File: src/rtl/led_blink_arbiter_if.sv
// ---------------------------------------------------------------------------
// led_blink_arbiter_if
// Groups the request/response signals of the LED blink arbiter.
//   req   [3:0]  per-requester blink request, level-sensitive
//   cnt   [15:0] blink counts, nibble i for requester i (0 encodes 16)
//   led          shared LED drive, 1 = lit
//   grant [3:0]  one-hot owner of the LED, zero when idle
//   busy         high while a burst is in progress
//   done  [3:0]  one-cycle completion pulse for the owning requester
// master: the side that issues requests; slave: the arbiter itself.
// ---------------------------------------------------------------------------
interface led_blink_arbiter_if;
   logic [3:0]  req;
   logic [15:0] cnt;
   logic        led;
   logic [3:0]  grant;
   logic        busy;
   logic [3:0]  done;

   modport master (output req, cnt, input led, grant, busy, done);
   modport slave  (input req, cnt, output led, grant, busy, done);
endinterface

File: src/rtl/led_blink_arbiter.sv
// ---------------------------------------------------------------------------
// led_blink_arbiter
// Shares one LED between four requesters. A granted requester gets a burst
// of N blinks (N from its cnt nibble, 0 meaning 16), each blink being one
// lit and one dark half-period of TICK_CYCLES clocks, followed by GAP_TICKS
// dark half-periods. Requesters are served round-robin.
// Ports:
//   clk    system clock, all state on the rising edge
//   rst_n  asynchronous active-low reset
//   bus    led_blink_arbiter_if.slave (req, cnt in; led, grant, busy, done out)
// ---------------------------------------------------------------------------
module led_blink_arbiter #(
   parameter logic [31:0] TICK_CYCLES = 32'd25_000_000,
   parameter logic [7:0]  GAP_TICKS   = 8'd2
) (
   input  logic                       clk,
   input  logic                       rst_n,
   led_blink_arbiter_if.slave         bus
);

   localparam logic [31:0] TICK_LAST = TICK_CYCLES - 32'd1;
   localparam logic [7:0]  GAP_LAST  = GAP_TICKS - 8'd1;

   typedef enum logic [1:0] {IDLE, ON, OFF, GAP} state_t;

   state_t      state, state_next;
   logic [31:0] tick_cnt, tick_next;
   logic [7:0]  gap_cnt, gap_next;
   logic [4:0]  remaining, rem_next;
   logic [1:0]  last_grant, last_next;
   logic [3:0]  grant_q, grant_next;
   logic        led_q;
   logic [3:0]  done_c;
   logic        tick;

   logic        pick_valid;
   logic [1:0]  pick_idx;
   logic [1:0]  cand;
   logic [3:0]  nibble;

   assign tick   = (tick_cnt == TICK_LAST);
   assign nibble = bus.cnt[{pick_idx, 2'b00} +: 4];

   // Round-robin search starting just after the last owner. Candidates are
   // visited from lowest to highest priority so the nearest asserted
   // requester overwrites the earlier ones; offset 0 (the last owner itself)
   // comes last in priority, so a repeat requester loses to anyone else.
   always_comb begin
      pick_valid = 1'b0;
      pick_idx   = 2'd0;
      cand       = 2'd0;
      for (int k = 3; k >= 0; k--) begin
         cand = last_grant + 2'(k + 1);
         if (bus.req[cand]) begin
            pick_valid = 1'b1;
            pick_idx   = cand;
         end
      end
   end

   // Next-state logic. The half-period counter runs only outside IDLE and
   // wraps on each tick; the gap counter counts ticks spent in GAP. done is
   // raised during the final GAP cycle, while grant still names the owner.
   always_comb begin
      state_next = state;
      tick_next  = tick_cnt;
      gap_next   = gap_cnt;
      rem_next   = remaining;
      last_next  = last_grant;
      grant_next = grant_q;
      done_c     = 4'b0000;
      unique case (state)
         IDLE: begin
            tick_next  = 32'd0;
            gap_next   = 8'd0;
            grant_next = 4'b0000;
            if (pick_valid) begin
               state_next = ON;
               grant_next = 4'b0001 << pick_idx;
               last_next  = pick_idx;
               rem_next   = (nibble == 4'd0) ? 5'd16 : {1'b0, nibble};
            end
         end
         ON: begin
            tick_next = tick ? 32'd0 : tick_cnt + 32'd1;
            if (tick) state_next = OFF;
         end
         OFF: begin
            tick_next = tick ? 32'd0 : tick_cnt + 32'd1;
            if (tick) begin
               rem_next   = remaining - 5'd1;
               state_next = (remaining == 5'd1) ? GAP : ON;
            end
         end
         GAP: begin
            tick_next = tick ? 32'd0 : tick_cnt + 32'd1;
            if (tick) begin
               if (gap_cnt == GAP_LAST) begin
                  state_next = IDLE;
                  gap_next   = 8'd0;
                  grant_next = 4'b0000;
                  done_c     = grant_q;
               end else begin
                  gap_next = gap_cnt + 8'd1;
               end
            end
         end
         default: state_next = IDLE;
      endcase
   end

   // State and output registers. led is computed from the next state so the
   // registered LED is lit exactly during ON cycles.
   always_ff @(posedge clk or negedge rst_n) begin
      if (!rst_n) begin
         state      <= IDLE;
         tick_cnt   <= 32'd0;
         gap_cnt    <= 8'd0;
         remaining  <= 5'd0;
         last_grant <= 2'd3;
         grant_q    <= 4'b0000;
         led_q      <= 1'b0;
      end else begin
         state      <= state_next;
         tick_cnt   <= tick_next;
         gap_cnt    <= gap_next;
         remaining  <= rem_next;
         last_grant <= last_next;
         grant_q    <= grant_next;
         led_q      <= (state_next == ON);
      end
   end

   assign bus.led   = led_q;
   assign bus.grant = grant_q;
   assign bus.busy  = (state != IDLE);
   assign bus.done  = done_c;

endmodule
File: src/flat_wrapper.sv
// flat-port wrapper written by rule: the top's interface ports become plain ports
module led_blink_arbiter_flat 
#(
   parameter logic [31:0] TICK_CYCLES = 32'd25_000_000,
   parameter logic [7:0]  GAP_TICKS   = 8'd2
)
  (clk, rst_n, bus_req, bus_cnt, bus_led, bus_grant, bus_busy, bus_done);
  led_blink_arbiter_if bus_i ();
  input  logic clk;
  input  logic rst_n;
  input wire logic [$bits(bus_i.req)-1:0] bus_req;
  input wire logic [$bits(bus_i.cnt)-1:0] bus_cnt;
  output wire logic [$bits(bus_i.led)-1:0] bus_led;
  output wire logic [$bits(bus_i.grant)-1:0] bus_grant;
  output wire logic [$bits(bus_i.busy)-1:0] bus_busy;
  output wire logic [$bits(bus_i.done)-1:0] bus_done;
  assign bus_i.req = bus_req;
  assign bus_i.cnt = bus_cnt;
  assign bus_led = bus_i.led;
  assign bus_grant = bus_i.grant;
  assign bus_busy = bus_i.busy;
  assign bus_done = bus_i.done;
  led_blink_arbiter #(.TICK_CYCLES(TICK_CYCLES), .GAP_TICKS(GAP_TICKS)) u_core (.clk(clk), .rst_n(rst_n), .bus(bus_i));
endmodule
File: config.mk
export PLATFORM = asap7
export DESIGN_NAME = led_blink_arbiter_flat
export DESIGN_NICKNAME = d
export VERILOG_FILES = /design/src/rtl/led_blink_arbiter_if.sv /design/src/rtl/led_blink_arbiter.sv /design/src/flat_wrapper.sv
export SDC_FILE = /design/constraint.sdc
export NUM_CORES = 1
export LEC_CHECK = 0
export ABC_AREA = 1
export BUFFER_PORTS_ARGS = -buffer_cell BUFx2_ASAP7_75t_R
export CAP_MARGIN = 20
export CORE_MARGIN = 1
export CORE_UTILIZATION = 40
export CORNER = BC
export DETAILED_ROUTE_END_ITERATION = 8
export PLACE_DENSITY = 0.61
export SLEW_MARGIN = 40
export SYNTH_ARGS = -nofsm -noshare
export SYNTH_HDL_FRONTEND = slang
export SYNTH_SLANG_ARGS = --single-unit
File: constraint.sdc
# times in ps, capacitances in fF
create_clock -name clk -period 230 [get_ports clk]
set_input_delay 11.5 -clock clk [delete_from_list [all_inputs] [get_ports clk]]
set_output_delay 11.5 -clock clk [all_outputs]
set_load 1 [all_outputs]
[Yosys cells after proc, flatten, opt, wreduce, memory -nomap -nowiden]
Index checks and enable logic that the tools add are counted.
Storage, ports and cells
  bits of input ports: 22
  register bits after elaboration: 54
  output and inout bits: 10
  logic and storage cells: 79
Operators by class
  multiplexer cells: 39
  equality and inequality tests: 11
  $lt $le $gt $ge: 4
  shifts and indexed selects: 2
  reductions and logical operators: 10
  add/subtract/negate cells: 6
Operator list (count)
  $pmux 32 s2: 1
  $add 32x1->32 const B: 1
  $eq 32x25->1 const B: 1
  $mux 32: 1
  $mux 4: 6
  $mux 2: 10
  $mux 8: 2
  $pmux 8 s2: 1
  $shiftx 16x5->4: 1
  $mux 5: 3
  $lt 2x3->1 const B: 4
  $pmux 5 s2: 1
  $add 8x1->8 const B: 1
  $bmux 1 s2: 4
  $eq 8x1->1 const B: 1
  $mux 1: 8
  $ne 2x1->1 const B: 4
  $pmux 2 s4: 1
  $pmux 4 s2: 1
  $reduce_and 3->1: 2
  $reduce_bool 2->1: 3
  $eq 5x1->1 const B: 1
  $sub 5x1->5 const B: 1
  $add 2x2->2 const B: 2
  8 further kinds: 11

[Depth between registers and ports, before layout]
  word-level depth: 11
  gate-level depth with buffers: 14
  mapped depth without buffers: 14

[Worst setup path after synthesis]
No wires, ideal clock.
  path type: reg2reg
  start point: reg u_core.last_grant[0]
  end point: reg u_core.remaining[4]
  arrival time: 232.8 ps
  setup slack: -17.8 ps
  setup time: 14.9 ps
  path buffers: 0
  period minus slack after synthesis: 247.8 ps
  stages on the path, launching flop included: 14
  data required time: 215.1 ps
  cells stage by stage: DFFASRHQNx1 INVx2 NOR2x2 NOR2x2 NOR2x2 INVx2 OAI21x1 NAND2x2 AOI21x1 AOI22x1 NAND2x2 NOR2x1 NAND2x1 AOI21x1
On the way
  cells in the longest elaborated chain, start to end: 11
  elaborated cells between the ends (all ways): 26
  those cells by class: add/sub (3); eq/ne (1); shift (1); mux (19); reduce/logical (2)
RTL lines
  start: declaration: line led_blink_arbiter.sv:30  | logic [1:0] last_grant, last_next;
  start signal: assignment: line led_blink_arbiter.sv:128  | last_grant <= last_next;
  $add 2x2->2 or $bmux 1 s2 (tied branches): line led_blink_arbiter.sv:53, led_blink_arbiter.sv:54
  $bmux 1 s2 or $mux 1 (tied branches): line led_blink_arbiter.sv:54  | if (bus.req[cand]) begin
  $mux 1 (implied by the code) or $mux 2 (tied branches): line led_blink_arbiter.sv:54
  $mux 2 (3 in series): line led_blink_arbiter.sv:54
  $shiftx 16x5->4: line led_blink_arbiter.sv:42  | assign nibble = bus.cnt[{pick_idx, 2'b00} +: 4];
  $logic_not 4->1: line led_blink_arbiter.sv:81  | rem_next = (nibble == 4'd0) ? 5'd16 : {1'b0, nibble};
  $mux 5: line led_blink_arbiter.sv:81
  $mux 5: line led_blink_arbiter.sv:77  | if (pick_valid) begin
  $pmux 5 s2: line led_blink_arbiter.sv:72  | unique case (state)
  end signal: assignment: line led_blink_arbiter.sv:127  | remaining <= rem_next;
  end: declaration: line led_blink_arbiter.sv:29  | logic [4:0] remaining, rem_next;
Several ways; a longest one is shown, not always the timed one. The select of a mux whose other input is x is not followed.
A chain may end at the register's enable or synchronous reset.

[Worst setup path in the final report]
Same ends and word-level chain as after synthesis.

==> flow_summary.yaml <==
synth:
  yosysMostFrequentCell: "INVx1"
  yosysUniqueCellTypes: 39
  netlist_area_um2: 54.3
  synth-seq-cells: 54
  synth_seq_area_share_pct: 37.7
  synth_commonest_cells: "INVx1, DFFASRHQNx1, NOR2x1"
  netlist_instances: 411
  yosys-top-cells-area: "DFFASRHQNx1, NOR2x1, NAND2x1"
  yosysWarnings: 1
  synth_flop_cell: "DFFASRHQNx1"
  synthArstFlopShare_pct: 100
  yosysTopAreaCellShare_pct: 37.7
  yosysTopAreaCell: "DFFASRHQNx1"
  synth.avg_cell_area_um2: 0.132
timing:
  clock_skew_ps: 4.22
  maxSlewHeadroom_pct: 72.4
  maxSlewViolCount: 0
  min_period_over_period_pct: 108
  fin_ws_ps: -17.4
  hold_ws_ps: 4.16
  tightest_slew_ps: 88.2
  final-setup-viol-count: 22
  grt_setup_unrepaired: "true"
  period_minus_slack_ps: 247
  max_freq_mhz: 4040
  hold_viol_final: 0
outcome:
  status: "complete, but fails checks"
  violations: "setup timing"
drt:
  vias_per_cell: 6.15
  drtIter0Drc: 42
  drtAntennaViolNets: 0
  wire_per_inst_um: 1.61
  drc_errors: 0
  totalWireLength_um: 1060
  drtPass1Iterations: 4
  vias: 4045
hold_path:
  hp-class: "input port to flop"
place:
  dp_hpwl_um: 785
  portBuffers: 31
  gp_congestion: 0.545
  dpl_worst_slack_ps: -15.8
  dp.cells: 617
critical_path:
  worstSetupEndpointType: "flop"
  cp.arrival_ps: 281
  startpoint_type: "flop"
  crit_type: "flop to flop"
  cp_max_fo: 7
  cp.required_ps: 263
clock_tree:
  clock_tree.root_cell: "BUFx4"
  clk_path_buf_depth: 2
  cts_max_level: 2
  clk_pin_slew_ps: 23
  cts_tree: "done"
  cts_made_buffers: 5
  clock_latency_ps: 47
  cts.sinks: 54
grt:
  grt_max_degree: 28
  track_usage_pct: 7.29
  grt_pass1_wl_um: 1730
  grt_pass1_vias: 3820
  grt.overflow.total: 0
pwr:
  leakage_nw: 43.1
  powerDensity_nw_per_um2: 7310
  peakVddDrop_mv: 3.12
final_layout:
  instances_no_fill: 658
  drive_above_1_share_pct: 35.2
  nNetsFinal: 595
  nFillCells: 701
  synthToLayoutAreaGrowth_pct: 28.6
  fin_util_pct: 53.0
  diodes: 0
floorplan:
  core-area_um2: 132
  die_area_um2: 186
  die_w_um: 13.7
  die_h_um: 13.7
  row_count: 42
  io_pins: 32
  start_util_pct: 41.3
job:
  maxCapViolCount: 0
-- layout make-up --
class	instances	area (um2)	share of cell area [%]
Sequential cell	54	20.5	29.3
Clock inverter	2	0.190	0.271
Clock buffer	6	0.685	0.981
Tap cell	84	2.45	3.51
Multi-Input combinational cell	278	30.6	43.9
Tie cell	54	2.36	3.38
Timing Repair Buffer	108	9.68	13.9
Inverter	72	3.37	4.82
-- state kept, by name (all words and copies together), names as in the netlist --
name	count
u_core.last_grant	2
u_core.bus.led	1
u_core.tick_cnt	32
u_core.remaining	5
u_core.state	2
u_core.gap_cnt	8
u_core.bus.grant	4
-- where the power goes --
group	total [mW]	switching [mW]	internal (mW)
Combinational	0.0898	0.0549	0.0348
Sequential	0.218	0.00133	0.217
Clock	0.203	0.124	0.0788
-- metal layers --
| layer | GRT usage, % | wire length, um | vias up | part of all wire, % |
|---|---|---|---|---|
| M1 | - | - | 1606 | - |
| M2 | 16.5 | 425 | 2263 | 40 |
| M3 | 14.8 | 533 | 148 | 50 |
| M4 | 2.12 | 67 | 28 | 6.3 |
| M5 | 2.10 | 31 | 0 | 2.9 |
| M6 | 0 | 0 | 0 | 0 |
| M7 | 0 | 0 | - | 0 |
-- repair_timing --
| action | 4_1_cts | 5_1_grt |
|---|---|---|
| hold buffers | 13 | 0 |
| setup buffers | 9 | 15 |
| hold endpoints to repair | 32 | 0 |
| resized for setup | 17 | 20 |
| setup endpoints to repair | 12 | 38 |
| pin swaps | 14 | 44 |
-- critical path, cell delays in order, from the launching register on --
cell and delay, ps:
DFFASRHQNx1 45, BUFx6f 19, BUFx6f 16, NOR2x2 10, BUFx3 14, OAI21x1 7
NAND2x1 13, AOI21x1 16, NAND2x2 16, AOI21x1 20, AOI22x1 21, NAND2x2 9
NOR2x1 10, NAND2x1 8, AOI21x1 8
-- cells in the final DEF, fill, tap and decap left out, types with 2 or more instances in the layout --
cell type	instances
AND2x2	12
AND2x4	4
AND3x1	29
AND3x4	4
AND4x1	9
AND5x1	4
AO21x1	16
AO32x1	3
AOI211x1	2
AOI21x1	16
AOI22x1	6
BUFx2	40
BUFx3	54
BUFx4	5
BUFx6f	14
DFFASRHQNx1	54
INVx1	62
INVx2	7
INVx3	2
INVx5	2
NAND2x1	39
NAND2x2	12
NAND3x2	2
NOR2x1	42
NOR2x2	17
OA21x2	13
OAI21x1	18
OAI22x1	4
OR4x1	7
OR5x1	2
TIEHIx1	54
XOR2x2	8
-- path summary, 6_finish.rpt --
path                                           start              endpoint  slack [ps]  cells past startpoint
worst min-delay path                     bus_cnt[10]   u_core.remaining[2]           4                      6
min in group asynchronous                      rst_n  u_core.last_grant[1]           7                      5
worst max-delay path            u_core.last_grant[0]   u_core.remaining[4]         -17                     14
max in group asynchronous                      rst_n   u_core.remaining[1]         182                      5
worst min register to register   u_core.bus.grant[0]   u_core.bus.grant[0]          39                      1
worst max register to register  u_core.last_grant[0]   u_core.remaining[4]         -17                     14
-- logic make-up (layout without fill, tap and decap cells) --
kind of cell | count (synthesis) | after routing | share of synthesized area (%)
XOR/XNOR | 11 | 11 | 3.30
AND/OR/NAND/NOR | 187 | 187 | 34.7
buffers and inverters | 78 | 188 | 7.46
flip-flops | 54 | 54 | 37.7
other | 1 | 54 | 0.0805
AO/OA/AOI/OAI | 80 | 80 | 16.7
-- through the flow --
step / area (um2) / setup TNS [ps] / power [mW]
after floorplan: 56.7 / -70.4 / 0.279
after global placement: 64.7 / -54.5 / 0.307
after detailed placement: 64.7 / -72.3 / 0.308
after CTS: 68.1 / -143 / 0.513
after global routing: 69.8 / -318 / 0.530
final: 69.8 / -144 / 0.511
Note: power is estimated with default switching activity, not from simulation.
